==> config.mk <==
export PLATFORM = asap7
export DESIGN_NAME = ex_redirect_unit_flat
export DESIGN_NICKNAME = d
export VERILOG_FILES = /design/src/rtl/ex_redirect_unit_pkg.sv /design/src/rtl/ex_redirect_unit_if.sv /design/src/rtl/ex_redirect_unit_branch_resolve.sv /design/src/rtl/ex_redirect_unit.sv /design/src/flat_wrapper.sv
export SDC_FILE = /design/constraint.sdc
export NUM_CORES = 1
export LEC_CHECK = 0
export ABC_AREA = 1
export BUFFER_PORTS_ARGS = -buffer_cell BUFx2_ASAP7_75t_R
export CORE_ASPECT_RATIO = 1.5
export CORE_MARGIN = 1
export CORE_UTILIZATION = 60
export CORNER = BC
export CTS_CLUSTER_SIZE = 16
export DETAILED_ROUTE_END_ITERATION = 6
export PLACE_DENSITY = 0.88
export SLEW_MARGIN = 20
export SYNTH_ARGS = -nofsm -noshare
export SYNTH_HDL_FRONTEND = slang
export SYNTH_HIERARCHICAL = 1
export SYNTH_MINIMUM_KEEP_SIZE = 0
export SYNTH_SLANG_ARGS = --single-unit
==> constraint.sdc <==
# times in ps, capacitances in fF
create_clock -name sys_clk -period 740 [get_ports sys_clk]
set_input_delay 148 -clock sys_clk [delete_from_list [all_inputs] [get_ports sys_clk]]
set_output_delay 148 -clock sys_clk [all_outputs]
set_load 1 [all_outputs]
==> src/rtl/ex_redirect_unit_pkg.sv <==
`default_nettype none
// ============================================================================
// Module   : ex_redirect_unit_pkg
// Purpose  : Shared definitions for the EX redirect unit. Holds the branch
//            class encodings carried on ex_op, the redirect FSM state codes
//            and the datapath width constants.
// Revision : 1.0 - initial release
// ============================================================================
package ex_redirect_unit_pkg;

   localparam int XLEN      = 32;
   localparam int REG_IDX_W = 5;

   // Branch class encodings on ex_op; codes 11..15 behave as NONE.
   localparam logic [3:0] c_OP_NONE = 4'd0;
   localparam logic [3:0] c_OP_BEQ  = 4'd1;
   localparam logic [3:0] c_OP_BNE  = 4'd2;
   localparam logic [3:0] c_OP_BLEZ = 4'd3;
   localparam logic [3:0] c_OP_BGTZ = 4'd4;
   localparam logic [3:0] c_OP_BLTZ = 4'd5;
   localparam logic [3:0] c_OP_BGEZ = 4'd6;
   localparam logic [3:0] c_OP_J    = 4'd7;
   localparam logic [3:0] c_OP_JAL  = 4'd8;
   localparam logic [3:0] c_OP_JR   = 4'd9;
   localparam logic [3:0] c_OP_JALR = 4'd10;

   typedef enum logic [1:0] {
      ST_IDLE     = 2'd0,
      ST_REDIRECT = 2'd1,
      ST_FLUSH    = 2'd2
   } state_t;

endpackage
`default_nettype wire

==> src/rtl/ex_redirect_unit_if.sv <==
`default_nettype none
// ============================================================================
// Module   : ex_redirect_unit_if
// Purpose  : EX-stage branch/hazard inputs and the IF redirect/stall outputs.
//            master : the redirect unit (consumes EX/ID info, drives redirect)
//            slave  : the pipeline side (drives EX/ID info, takes redirect)
// Revision : 1.0 - initial release
// ============================================================================
interface ex_redirect_unit_if;
   import ex_redirect_unit_pkg::*;

   logic                 ex_valid;
   logic [3:0]           ex_op;
   logic [XLEN-1:0]      ex_pc;
   logic [XLEN-1:0]      ex_rs_val;
   logic [XLEN-1:0]      ex_rt_val;
   logic [15:0]          ex_imm16;
   logic [25:0]          ex_target26;
   logic                 ex_is_load;
   logic [REG_IDX_W-1:0] ex_rd;
   logic [REG_IDX_W-1:0] id_rs;
   logic [REG_IDX_W-1:0] id_rt;
   logic                 mdu_busy;
   logic                 do_jump;
   logic [XLEN-1:0]      jump_addr;
   logic                 stall;
   logic                 flush;
   logic                 addr_err;
   logic [XLEN-1:0]      redirect_cnt;

   modport master (
      input  ex_valid, ex_op, ex_pc, ex_rs_val, ex_rt_val, ex_imm16,
             ex_target26, ex_is_load, ex_rd, id_rs, id_rt, mdu_busy,
      output do_jump, jump_addr, stall, flush, addr_err, redirect_cnt
   );

   modport slave (
      output ex_valid, ex_op, ex_pc, ex_rs_val, ex_rt_val, ex_imm16,
             ex_target26, ex_is_load, ex_rd, id_rs, id_rt, mdu_busy,
      input  do_jump, jump_addr, stall, flush, addr_err, redirect_cnt
   );

endinterface
`default_nettype wire

==> src/rtl/ex_redirect_unit_branch_resolve.sv <==
`default_nettype none
// ============================================================================
// Module   : branch_resolve
// Purpose  : Combinational branch/jump resolution for the EX stage.
// Ports    : i_op, i_pc, i_rs_val, i_rt_val, i_imm16, i_target26 -> EX operands
//            o_taken  : branch/jump is taken
//            o_target : redirect target (not checked for alignment here)
// Revision : 1.0 - initial release
// ============================================================================
module branch_resolve
   import ex_redirect_unit_pkg::*;
(
   input  logic [3:0]      i_op,
   input  logic [XLEN-1:0] i_pc,
   input  logic [XLEN-1:0] i_rs_val,
   input  logic [XLEN-1:0] i_rt_val,
   input  logic [15:0]     i_imm16,
   input  logic [25:0]     i_target26,
   output logic            o_taken,
   output logic [XLEN-1:0] o_target
);

   logic [XLEN-1:0] w_pc4;
   logic [XLEN-1:0] w_br_target;
   logic [XLEN-1:0] w_j_target;

   assign w_pc4       = i_pc + 32'd4;
   // Sign-extended word offset; wraps modulo 2^32.
   assign w_br_target = w_pc4 + {{14{i_imm16[15]}}, i_imm16, 2'b00};
   assign w_j_target  = {w_pc4[31:28], i_target26, 2'b00};

   always_comb begin
      o_taken  = 1'b0;
      o_target = w_br_target;
      case (i_op)
         c_OP_BEQ:  o_taken = (i_rs_val == i_rt_val);
         c_OP_BNE:  o_taken = (i_rs_val != i_rt_val);
         c_OP_BLEZ: o_taken = ($signed(i_rs_val) <= 32'sd0);
         c_OP_BGTZ: o_taken = ($signed(i_rs_val) >  32'sd0);
         c_OP_BLTZ: o_taken = ($signed(i_rs_val) <  32'sd0);
         c_OP_BGEZ: o_taken = ($signed(i_rs_val) >= 32'sd0);
         c_OP_J, c_OP_JAL: begin
            o_taken  = 1'b1;
            o_target = w_j_target;
         end
         c_OP_JR, c_OP_JALR: begin
            o_taken  = 1'b1;
            o_target = i_rs_val;
         end
         default: o_taken = 1'b0;
      endcase
   end

endmodule
`default_nettype wire

==> src/rtl/ex_redirect_unit.sv <==
`default_nettype none
// ============================================================================
// Module   : ex_redirect_unit
// Purpose  : Resolves EX branches/jumps, issues a one-cycle registered
//            redirect to IF, holds flush for FLUSH_DEPTH cycles per redirect
//            and generates the load-use / MDU stall.
// Ports    : sys_clk, rst (sync, active high)
//            bus (master) : EX/ID inputs, do_jump/jump_addr/stall/flush/
//                           addr_err/redirect_cnt outputs
// Params   : FLUSH_DEPTH (1..7) flush cycles including the redirect cycle
// Revision : 1.0 - initial release
// ============================================================================
module ex_redirect_unit
   import ex_redirect_unit_pkg::*;
#(
   parameter int FLUSH_DEPTH = 2
)(
   input  logic               sys_clk,
   input  logic               rst,
   ex_redirect_unit_if.master bus
);

   // FLUSH holds for the cycles remaining after the REDIRECT cycle.
   localparam logic [2:0] c_FLUSH_LOAD = 3'(FLUSH_DEPTH - 1);

   state_t          r_state;
   state_t          w_state_nxt;
   logic [2:0]      r_flush_cnt;
   logic [2:0]      w_flush_cnt_nxt;
   logic            w_taken;
   logic [XLEN-1:0] w_target;
   logic            w_fire;
   logic            w_redirect;
   logic            w_misalign;
   logic            w_load_use;
   logic            w_flush;
   logic            r_do_jump;
   logic            r_addr_err;
   logic [XLEN-1:0] r_jump_addr;
   logic [XLEN-1:0] r_redirect_cnt;

   branch_resolve u_resolve (
      .i_op       (bus.ex_op),
      .i_pc       (bus.ex_pc),
      .i_rs_val   (bus.ex_rs_val),
      .i_rt_val   (bus.ex_rt_val),
      .i_imm16    (bus.ex_imm16),
      .i_target26 (bus.ex_target26),
      .o_taken    (w_taken),
      .o_target   (w_target)
   );

   // EX contents are wrong-path outside IDLE, so only IDLE may fire.
   assign w_fire     = bus.ex_valid & ~bus.mdu_busy & (r_state == ST_IDLE);
   assign w_redirect = w_fire & w_taken & (w_target[1:0] == 2'b00);
   assign w_misalign = w_fire & w_taken & (w_target[1:0] != 2'b00);

   always_ff @(posedge sys_clk) begin
      if (rst) begin
         r_state     <= ST_IDLE;
         r_flush_cnt <= 3'd0;
      end else begin
         r_state     <= w_state_nxt;
         r_flush_cnt <= w_flush_cnt_nxt;
      end
   end

   always_comb begin
      w_state_nxt     = r_state;
      w_flush_cnt_nxt = r_flush_cnt;
      case (r_state)
         ST_IDLE: begin
            if (w_redirect) w_state_nxt = ST_REDIRECT;
         end
         ST_REDIRECT: begin
            if (FLUSH_DEPTH > 1) begin
               w_state_nxt     = ST_FLUSH;
               w_flush_cnt_nxt = c_FLUSH_LOAD;
            end else begin
               w_state_nxt = ST_IDLE;
            end
         end
         ST_FLUSH: begin
            if (r_flush_cnt <= 3'd1) begin
               w_state_nxt     = ST_IDLE;
               w_flush_cnt_nxt = 3'd0;
            end else begin
               w_flush_cnt_nxt = r_flush_cnt - 3'd1;
            end
         end
         default: begin
            w_state_nxt     = ST_IDLE;
            w_flush_cnt_nxt = 3'd0;
         end
      endcase
   end

   always_ff @(posedge sys_clk) begin
      if (rst) begin
         r_do_jump      <= 1'b0;
         r_addr_err     <= 1'b0;
         r_jump_addr    <= '0;
         r_redirect_cnt <= '0;
      end else begin
         r_do_jump  <= w_redirect;
         r_addr_err <= w_misalign;
         if (w_redirect) begin
            r_jump_addr    <= w_target;
            r_redirect_cnt <= r_redirect_cnt + 32'd1;
         end
      end
   end

   assign w_flush    = (r_state != ST_IDLE);
   assign w_load_use = bus.ex_valid & bus.ex_is_load & (bus.ex_rd != '0) &
                       ((bus.ex_rd == bus.id_rs) | (bus.ex_rd == bus.id_rt));

   // The stalled instruction is discarded during a flush, so flush wins.
   assign bus.stall        = (w_load_use | bus.mdu_busy) & ~w_flush;
   assign bus.flush        = w_flush;
   assign bus.do_jump      = r_do_jump;
   assign bus.jump_addr    = r_jump_addr;
   assign bus.addr_err     = r_addr_err;
   assign bus.redirect_cnt = r_redirect_cnt;

endmodule
`default_nettype wire

==> src/flat_wrapper.sv <==
// flat-port wrapper written by rule: the top's interface ports become plain ports
module ex_redirect_unit_flat import ex_redirect_unit_pkg::*;
#(
   parameter int FLUSH_DEPTH = 2
)
  (sys_clk, rst, bus_ex_valid, bus_ex_op, bus_ex_pc, bus_ex_rs_val, bus_ex_rt_val, bus_ex_imm16, bus_ex_target26, bus_ex_is_load, bus_ex_rd, bus_id_rs, bus_id_rt, bus_mdu_busy, bus_do_jump, bus_jump_addr, bus_stall, bus_flush, bus_addr_err, bus_redirect_cnt);
  ex_redirect_unit_if bus_i ();
  input  logic sys_clk;
  input  logic rst;
  input wire logic [$bits(bus_i.ex_valid)-1:0] bus_ex_valid;
  input wire logic [$bits(bus_i.ex_op)-1:0] bus_ex_op;
  input wire logic [$bits(bus_i.ex_pc)-1:0] bus_ex_pc;
  input wire logic [$bits(bus_i.ex_rs_val)-1:0] bus_ex_rs_val;
  input wire logic [$bits(bus_i.ex_rt_val)-1:0] bus_ex_rt_val;
  input wire logic [$bits(bus_i.ex_imm16)-1:0] bus_ex_imm16;
  input wire logic [$bits(bus_i.ex_target26)-1:0] bus_ex_target26;
  input wire logic [$bits(bus_i.ex_is_load)-1:0] bus_ex_is_load;
  input wire logic [$bits(bus_i.ex_rd)-1:0] bus_ex_rd;
  input wire logic [$bits(bus_i.id_rs)-1:0] bus_id_rs;
  input wire logic [$bits(bus_i.id_rt)-1:0] bus_id_rt;
  input wire logic [$bits(bus_i.mdu_busy)-1:0] bus_mdu_busy;
  output wire logic [$bits(bus_i.do_jump)-1:0] bus_do_jump;
  output wire logic [$bits(bus_i.jump_addr)-1:0] bus_jump_addr;
  output wire logic [$bits(bus_i.stall)-1:0] bus_stall;
  output wire logic [$bits(bus_i.flush)-1:0] bus_flush;
  output wire logic [$bits(bus_i.addr_err)-1:0] bus_addr_err;
  output wire logic [$bits(bus_i.redirect_cnt)-1:0] bus_redirect_cnt;
  assign bus_i.ex_valid = bus_ex_valid;
  assign bus_i.ex_op = bus_ex_op;
  assign bus_i.ex_pc = bus_ex_pc;
  assign bus_i.ex_rs_val = bus_ex_rs_val;
  assign bus_i.ex_rt_val = bus_ex_rt_val;
  assign bus_i.ex_imm16 = bus_ex_imm16;
  assign bus_i.ex_target26 = bus_ex_target26;
  assign bus_i.ex_is_load = bus_ex_is_load;
  assign bus_i.ex_rd = bus_ex_rd;
  assign bus_i.id_rs = bus_id_rs;
  assign bus_i.id_rt = bus_id_rt;
  assign bus_i.mdu_busy = bus_mdu_busy;
  assign bus_do_jump = bus_i.do_jump;
  assign bus_jump_addr = bus_i.jump_addr;
  assign bus_stall = bus_i.stall;
  assign bus_flush = bus_i.flush;
  assign bus_addr_err = bus_i.addr_err;
  assign bus_redirect_cnt = bus_i.redirect_cnt;
  ex_redirect_unit #(.FLUSH_DEPTH(FLUSH_DEPTH)) u_core (.sys_clk(sys_clk), .rst(rst), .bus(bus_i));
endmodule
==> metrics, run 1 <==
count of state elements after synthesis 71; Max Fclk around 1900 MHz; CTS H-tree depth 3; # Max-Cap Violations 0; clock buffer depth 2; antenna cells 0; initial DRC count 169; WHS Path Cells 1; min-delay src u_core/bus.redirect_cnt[22]; full die area ~280 um2; Post-Synthesis Cells approximately 1200; total gr overflow 0; max-slew violations 0; largest area contributor in the netlist DFFHQNx1; Crit Reg-Reg Endpoint u_core/bus.redirect_cnt[25]; Worst Path Class, Setup in2reg; Routed Antenna Nets 0; synthesized cell area 128.5 um2; Async SR Flop Fraction 0%; total nets after synthesis about 1300; skew final 2.545 ps; Min-Delay Path Class reg2reg; Routed M4 length 207 um; Die Span X 13.95 um; distinct cell type count of the synthesized netlist 41; total negative slack 0 ps; # nets final 1522; Fin Hold WS 41.56 ps; core area 211.7 um2; Critical Path RT 775 ps; top cells by count, synth INVx1, NAND2x1, NOR2x1, OAI21x1, OA21x2; DRT M2 WL approximately 900 um; most frequent cell after synthesis INVx1; Setup WS post-layout 214.2 ps; Synth-to-Final Area Change 15.87%; DRT Wirelength roughly 2900 um; clock latency on the worst-skew pair 47 ps; Starting Density 60.72%; Hold Buf Count CTS 0; Place WS approximately 170 ps; critical path capture point type flop; final worst path period need 525.8 ps; CP Max Fanout 39; share of layout cells above drive strength 1 38.01%; Slew @ Worst Pin approximately 190 ps; Synth top area share between 10% and 20%; total CTS buffers 9; run status finished, final reports clean; # resized after CTS 0; GPL Wtd Cong between 0.5 and 0.6; crit path DAT roughly 560 ps; Slew headroom 40.60%; Setup Fix Bufs, Post-CTS 0; pwr dens roughly 3300 mW/mm2; most area-consuming cells after synthesis DFFHQNx1, NAND2x1, NOR2x1; worst r2r src u_core/r_state[0]; drt pass-1 iters 4; IO Pins 230; Reg clk slew, reported paths 10 ps; WHS Endpoint u_core/bus.redirect_cnt[22]; Worst setup SP type input port; hpwl dp roughly 2500 um; final hold vios 0; FILL cells 1179; GRT Resource Usage Total 12.53%; clk sinks 71; first-pass GRT wire length 4522 um; Tot Pwr 0.4870 mW; # rows 66; IO buf count 229; register area share after synthesis 16.11%; syn_area_per_cell 0.1115 um2; Main synth FF type DFFHQNx1; Yosys Warn Count 34; RSZ-0062 raised after global routing false; number of global-route vias before repair 10130; M3 wire len 1541 um; worst r2r path cells 9; CTS root buf BUFx4; Final setup violation count 0; final worst-path cycle share 71.05%; peak supply drop roughly 0.0015 V; Die Ht 19.93 um; CTS tree done; via/cell ratio 6.750; largest net degree at the start of global routing 60; r2r setup slk 457 ps; drt drc 0; vias post-DR 10070; Routed wire per std cell 1.911 um; LEAKAGE approximately 95 nW
## routing by layer
layer	GRT usage (%)	share of wire (%)	up-vias
M1	-	-	4127
M2	23.38	31	5287
M3	29.58	54	478
M4	2.361	7.3	179
M5	4.703	7.2	0
M6	0	0	0
M7	0	0	-
## worst max-delay path, stage by stage
cell and delay, ps:
BUFx2 16, INVx1 20, OR4x1 26, AND2x2 47, INVx1 35, AO221x1 30
AO21x1 18, NAND3x1 25, NOR2x2 18, NAND2x2 49, NOR2x2 37, NAND2x2 25
NOR2x2 15, INVx2 10, OAI21x1 11, NOR2x2 10
## registers in the layout, summed over array words and instances (netlist names)
name,count
u_core/bus.addr_err,1
u_core/bus.do_jump,1
u_core/bus.jump_addr,32
u_core/bus.redirect_cnt,32
u_core/r_flush_cnt,3
u_core/r_state,2
## cell type report
type	instances	area (um2)	area share [%]
timing repair buffer	231	17.01	11.42
sequential	71	20.70	13.90
inverter	177	7.873	5.286
multi-input combinational	868	97.10	65.20
tap	132	3.849	2.584
clock buffer	13	2.391	1.605
## layout by cell type (no fill, tap or decap), types with 10 or more instances in the layout
cell type	instances
AND2x2	42
AND3x1	28
AO21x1	40
AO22x1	19
AOI21x1	68
BUFx2	230
DFFHQNx1	71
INVx1	168
NAND2x1	148
NAND2x2	15
NAND3x1	31
NOR2x1	131
NOR2x2	20
NOR3x1	10
OA21x2	76
OAI21x1	81
OR4x1	14
XNOR2x2	30
XOR2x2	64
## cells by family after synthesis
| kind of cell | after synthesis | share of synthesized area [%] |
|---|---|---|
| AO/OA/AOI/OAI | 305 | 26.62 |
| XOR/XNOR | 97 | 12.14 |
| adder cells (fa/ha/maj) | 4 | 0.5218 |
| buffers and inverters | 214 | 8.348 |
| flip-flops | 71 | 16.11 |
| AND/OR/NAND/NOR | 462 | 36.26 |
## how the worst max path moves through the flow
stage / to / startpoint / cells after the start
after global routing: u_core/bus.redirect_cnt[29] / bus_ex_op[1] / 16
after global placement: u_core/bus.redirect_cnt[29] / bus_ex_op[2] / 17
final: u_core/bus.redirect_cnt[25] / bus_ex_op[1] / 16
after floorplan: u_core/bus.redirect_cnt[25] / bus_ex_rt_val[20] / 16
after detailed placement: u_core/bus.redirect_cnt[29] / bus_ex_op[1] / 16
after CTS: u_core/bus.redirect_cnt[29] / bus_ex_op[1] / 16
## power breakdown
part           leakage [nW]  internal (mW)  switching (mW)
sequential             11.7          0.149        0.000811
combinational          80.7         0.0945           0.103
clock                  2.23         0.0873          0.0524
total                  94.6          0.331           0.156
## metrics by stage
step | cell area [um2] | cells | util [%]
after floorplan | 128.5 | 1153 | -
after global placement | 146.3 | 1478 | 69.11
after detailed placement | 146.5 | 1479 | 69.22
after CTS | 148.9 | 1492 | 70.35
after global routing | 148.9 | 1492 | 70.35
final | 148.9 | 1492 | 70.35
Power figures use the tool's default switching activity.
==> run 2, diff against run 1 <==
Settings changed: CORE_UTILIZATION 60 to 57, PLACE_DENSITY 0.88 to 0.84.
Clock period 740 ps to 500 ps, I/O delays scaled along.
==> metrics, run 2 (synthesized netlist as in run 1, its figures left out) <==
run status finished, final reports clean; Hold Buf Count CTS 0 (unchanged); worst r2r src u_core/r_state[0]; GRT M4 Usage 2.157% (-0.20 points); Final setup violation count 0 (unchanged); hpwl dp 2575 um (+1.8%); DRT M2 WL 920 um (+2.6%); highest-count cells in the layout ignoring fill and taps BUFx2, INVx1, NAND2x1, NOR2x1, OAI21x1; via/cell ratio 6.650 (-1.5%); clock buffer depth 2 (unchanged); final hold vios 0 (unchanged); IO Pins 230 (unchanged); CP Max Fanout 9 (-77%); r2r setup slk 275 ps (-182 ps); number of global-route vias before repair 9973 (-1.5%); M3 wire len 1561 um (+1.3%); total CTS buffers 9 (unchanged); clock latency on the worst-skew pair 48 ps (about the same); # resized after CTS 0 (unchanged); Routed M4 length 176 um (-15%); most common cell after layout, fill and taps aside BUFx2; Slew @ Worst Pin 205.1 ps (+15.05 ps); Routed wire per std cell 1.913 um (+0.13%); drt pass-1 iters 3 (-1); Starting Density 58.22% (-2.5 points); LEAKAGE 94.75 nW (+0.15%); fin util 67.56% (-2.8 points); total negative slack 0 ps (unchanged); CTS root buf BUFx4; first-pass GRT wire length 4549 um (+0.60%); core area 220.8 um2 (+4.3%); drt drc 0 (unchanged); Max Fclk 2509 MHz; Synth-to-Final Area Change 16.04%; largest net degree at the start of global routing 60 (unchanged); GRT Resource Usage Total 12.00% (-0.54 points); max-slew violations 0 (unchanged); worst-path cell chain BUFx2 > XOR2x2 > OR4x1 > OR5x1 > OR4x1 > AO21x1 > AND2x2 > AO21x1 > NAND3x1 > NOR2x2 > NAND2x2 > NOR2x2 > NAND2x2 > NOR2x2 > INVx2 > OAI21x1 > NOR2x2; M2 GRT Util 22.00% (-1.4 points); Critical Path Max Stage Delay 33 ps (-15 ps); critical path capture point type flop; # Max-Cap Violations 0 (unchanged); # rows 67 (+1.5%); Routed Antenna Nets 0 (unchanged); GR peak layer M3; WHS Endpoint u_core/bus.redirect_cnt[22]; WHS Path Cells 1 (unchanged); min-delay src u_core/bus.redirect_cnt[22]; Critical Path RT 535 ps (-240 ps); pwr dens 4779 mW/mm2 (+46%); RSZ-0062 raised after global routing false; # nets final 1526 (+0.26%); Reg clk slew, reported paths 9 ps (about the same); Worst Path Class, Setup in2reg; total gr overflow 0 (unchanged); antenna cells 0 (unchanged); share of layout cells above drive strength 1 38.24% (+0.23 points); skew final 2.331 ps (-0.2140 ps); Slew headroom 35.90% (-4.7 points); crit path DAT 434 ps (-127 ps); clk sinks 71 (unchanged); vias post-DR 9968 (-1.0%); IO buf count 229 (unchanged); Worst setup SP type input port; FILL cells 1234 (+4.7%); DRT Wirelength 2868 um (+0.60%); Min-Delay Path Class reg2reg; GPL Wtd Cong 0.6058 (+1.6%); CTS tree done; Die Ht 20.39 um (+2.3%); Crit Reg-Reg Endpoint u_core/bus.redirect_cnt[29]; initial DRC count 115 (-32%); slowest CP cell OR5x1; grt M3 use 28.35% (-1.2 points); final worst path period need 398.6 ps; CTS H-tree depth 3 (unchanged); worst r2r path cells 9 (unchanged); final worst-path cycle share 79.72%; cell mode on critical path NOR2x2; Setup Fix Bufs, Post-CTS 0 (unchanged); full die area 290.8 um2 (+4.6%); peak supply drop 0.002128 V (+39%); Die Span X 14.26 um (+2.2%)
[run 2: per-stage QoR]
| stage | power (mW) | cell area (um2) | hold slack [ps] | worst slack (ps) | std cells |
|---|---|---|---|---|---|
| 3_5_place_dp | 0.5193 | 146.8 | 41.63 | 53.36 | 1485 |
| 6_report | 0.7128 | 149.2 | 42.44 | 101.4 | 1499 |
| 2_1_floorplan | 0.4586 | 128.5 | 39.78 | 104.8 | 1153 |
| 4_1_cts | 0.7146 | 149.2 | 41.89 | 102.9 | 1499 |
| 5_1_grt | 0.7329 | 149.2 | 42.87 | 90.00 | 1499 |
| 3_3_place_gp | 0.5168 | 146.8 | 40.87 | 55.69 | 1485 |
[run 2: how the worst max path moves through the flow]
stage                       from                     endpoint  slack (ps)  depth (start not counted)
6_report       bus_ex_rs_val[21]  u_core/bus.redirect_cnt[29]         101                         17
5_1_grt        bus_ex_rs_val[23]  u_core/bus.redirect_cnt[25]          90                         17
4_1_cts        bus_ex_rs_val[23]  u_core/bus.redirect_cnt[29]         103                         17
3_5_place_dp   bus_ex_rs_val[23]  u_core/bus.redirect_cnt[29]          53                         17
3_3_place_gp   bus_ex_rs_val[23]  u_core/bus.redirect_cnt[29]          56                         17
2_1_floorplan  bus_ex_rt_val[20]  u_core/bus.redirect_cnt[25]         105                         16
[run 2: metal layers]
metal  vias up  part of all wire, %
M7           -                    0
M6           0                    0
M5           0                  7.3
M4         178                  6.1
M3         482                   54
M2        5172                   32
M1        4136                    -
[run 2: layout make-up]
class	count	area, um2	area share (%)
Clock buffer	14	2.347	1.574
Inverter	177	7.873	5.279
Tap cell	134	3.907	2.620
Sequential cell	71	20.70	13.88
Timing Repair Buffer	235	17.22	11.54
Multi-Input combinational cell	868	97.10	65.10
[run 2: where the power goes]
part	total, mW	internal (mW)	switching (mW)
logic	0.292	0.140	0.152
clock network	0.199	0.123	0.0763
registers	0.222	0.221	0.00121
total	0.713	0.483	0.229
[run 2: critical path, delay by kind of cell]
family	cells	cell delay, ps
XOR/XNOR	1	20
AO/OA/AOI/OAI	3	44
buffers and inverters	2	22
AND/OR/NAND/NOR	11	242
==> run 3, diff against run 2 <==
Settings changed: ABC_AREA 1 to 0, CORE_UTILIZATION 57 to 50, PLACE_DENSITY 0.84 to 0.8.
Clock period 500 ps to 320 ps, I/O delays scaled along.
==> metrics, run 3 <==
Place WS -88.71 ps (-142.1 ps); LEAKAGE 106.8 nW (+13%); critical path capture point type flop; register area share after synthesis 19.51% (+3.4 points); slowest CP cell AND4x2; total negative slack -610.9 ps (-610.9 ps); initial DRC count 210 (+83%); Psw 0.3266 mW (+42%); count of state elements after synthesis 71 (unchanged); clock buffer depth 2 (unchanged); Main synth FF type DFFHQNx1; Worst Path Class, Setup in2reg; Die Ht 19.84 um (-2.7%); GRT M4 Usage 3.211% (+1.1 points); logic gate share of total power 44.2% (+3.3 points); Final setup violation count 56 (+56); clk sinks 71 (unchanged); Int Pwr 0.8007 mW (+66%); IO Pins 230 (unchanged); Slew headroom 77.81% (+42 points); syn_area_per_cell 0.1224 um2 (+9.8%); Synth top area share 19.51% (+3.4 points); r2r setup slk 86 ps (-189 ps); Tot Pwr 1.127 mW (+58%); grt M3 use 28.53% (+0.17 points); GR peak layer M3; crit path launch bus_ex_pc[2]; Non-Filler Instances 1385 (-7.6%); worst-path cell chain BUFx12f > AND4x2 > XOR2x2 > XOR2x2 > OA211x2 > OA22x2 > AO21x1 > AO21x1 > AO221x1 > AO221x1 > BUFx3 > NAND2x1 > AO221x1 > OA211x2; peak supply drop 0.003203 V (+50%); Clk pwr share 25.1% (-2.9 points); Slew @ Worst Pin 71.00 ps (-134.1 ps); failing checks negative setup slack; IO buf count 229 (unchanged); CTS root buf BUFx4; distinct cell type count of the synthesized netlist 47 (+15%); most common cell after layout, fill and taps aside BUFx2; drt pass-1 iters 4 (+1); top cells by count, synth INVx1, XNOR2x2, DFFHQNx1, XOR2x2, NAND2x1; Routed wire per std cell 2.180 um (+14%); full die area 275.8 um2 (-5.2%); Die Span X 13.90 um (-2.6%); via/cell ratio 7.091 (+6.6%); CP endpoint u_core/bus.jump_addr[30]; total CTS buffers 9 (unchanged); most area-consuming cells after synthesis DFFHQNx1, XNOR2x2, XOR2x2; Seq pwr share 30.8% (-0.3 points); hpwl dp 2578 um (+0.12%); total gr overflow 0 (unchanged); cell mode on critical path AO221x1; GRT Resource Usage Total 12.85% (+0.86 points); total nets after synthesis 1031 (-22%); Starting Density 51.14% (-7.1 points); largest net degree at the start of global routing 33 (-45%); dpl cell area 140.1 um2 (-4.5%); # Max-Cap Violations 0 (unchanged); Post-Synthesis Cells 867 (-25%); largest area contributor in the netlist DFFHQNx1; clock latency on the worst-skew pair 47 ps (about the same); Min-Delay Path Class reg2reg; Reg clk slew, reported paths 17 ps (+7 ps); DP Cell Count 1342 (-9.6%); number of global-route vias before repair 9679 (-2.9%); core area 207.5 um2 (-6.0%); Max Fclk 2953 MHz; M2 GRT Util 23.14% (+1.1 points); DRT Wirelength 3019 um (+5.3%); highest-count cells in the layout ignoring fill and taps BUFx2, BUFx3, INVx1, XNOR2x2, DFFHQNx1; Yosys Warn Count 34 (unchanged); CTS H-tree depth 3 (unchanged); Setup WS post-layout -18.67 ps (-120.1 ps); skew final 2.634 ps (+0.3038 ps); Critical Path RT 358 ps (-177 ps); Final Cell Area 147.8 um2 (-0.91%); most frequent cell after synthesis INVx1; # nets final 1415 (-7.3%); Worst setup SP type input port; synthesized cell area 106.1 um2 (-17%); Switching Share 28.97% (-3.2 points); Crit Reg-Reg Endpoint u_core/bus.redirect_cnt[29]; RSZ-0062 raised after global routing true; share of layout cells above drive strength 1 61.27% (+23 points); Multi-input gate area 79.99 um2 (-18%); crit path DAT 377 ps (-57 ps); worst r2r path cells 6 (-3); worst r2r src u_core/bus.redirect_cnt[0]; CP Max Fanout 7 (-2); # rows 65 (-3.0%); CP Buf/Inv Count 2 (unchanged); CTS tree done; Routed Antenna Nets 0 (unchanged); antenna cells 0 (unchanged); min-delay src u_core/bus.jump_addr[1]; final worst path period need 338.7 ps; final worst-path cycle share 105.8%; first-pass GRT wire length 4541 um (-0.18%); FILL cells 1109 (-10%); delay-heaviest family, CP compound AO/OA/AOI/OAI gates; Critical Path Max Stage Delay 38 ps (+5 ps); Hold Buf Count CTS 0 (unchanged); max-slew violations 0 (unchanged); run status complete, but fails checks; pwr dens 7629 mW/mm2 (+60%); Reg area 20.70 um2 (unchanged); Async SR Flop Fraction 0% (unchanged); drt drc 0 (unchanged); CP Depth 14 (-3); final hold vios 0 (unchanged); vias post-DR 9821 (-1.5%); GPL Wtd Cong 0.6194 (+2.2%); Synth-to-Final Area Change 39.24%
-- run 3: kinds of logic after synthesis --
kind of cell,count (synthesis),synth area share (%)
fa+ha+maj,7,1.003
flops,71,19.51
compound gates,180,21.80
buf+inv,148,7.679
xor+xnor,136,20.62
simple gates,325,29.40
-- run 3: what timing repair did --
item | 4_1_cts | 5_1_grt
endpoints found under the setup margin | 56 | 63
cloned | 4 | 4
resized for setup | 53 | 17
pin swaps | 69 | 34
setup buffers | 16 | 4
-- run 3: routing by layer --
layer | vias to the layer above | part of all wire [%] | wire length, um
M7 | - | 0 | 0
M6 | 2 | 0 | 0
M5 | 4 | 9.5 | 286
M4 | 186 | 8.7 | 264
M3 | 627 | 51 | 1554
M2 | 5107 | 30 | 913
M1 | 3895 | - | -
-- run 3: cell type report --
class | instances | area share (%)
Inverter | 102 | 3.038
Tap cell | 130 | 2.565
Multi-Input combinational cell | 649 | 54.12
Clock inverter | 3 | 0.1677
Clock buffer | 12 | 1.233
Timing Repair Buffer | 418 | 24.87
Sequential cell | 71 | 14.01
-- run 3: how the worst min path moves through the flow --
stage                                       endpoint  cells after the start  slack, ps
after floorplan           u_core/bus.redirect_cnt[3]                      1         41
after global placement       u_core/bus.jump_addr[1]                      2         41
after detailed placement     u_core/bus.jump_addr[1]                      2         41
after CTS                    u_core/bus.jump_addr[1]                      2         41
after global routing      u_core/bus.redirect_cnt[3]                      2         43
final                        u_core/bus.jump_addr[1]                      2         41
-- run 3: tightest hold or removal path: stages, from the launching register on --
cell and delay, ps:
DFFHQNx1 36, INVx1 7, AND3x1 11
-- run 3: through the flow --
step | hold WS, ps | util, %
global route | 42.81 | 71.21
CTS | 41.40 | 70.50
finish | 41.09 | 71.21
detailed placement | 40.94 | 67.52
global placement | 40.64 | 67.52
floorplan | 41.28 | -
-- run 3: power groups by stage --
| stage | combinational, mW | sequential [mW] | clock, mW |
|---|---|---|---|
| finish | 0.498 | 0.347 | 0.283 |
| global route | 0.512 | 0.347 | 0.292 |
| CTS | 0.491 | 0.347 | 0.283 |
| detailed placement | 0.476 | 0.360 | 0 |
| global placement | 0.472 | 0.360 | 0 |
| floorplan | 0.315 | 0.359 | 0 |
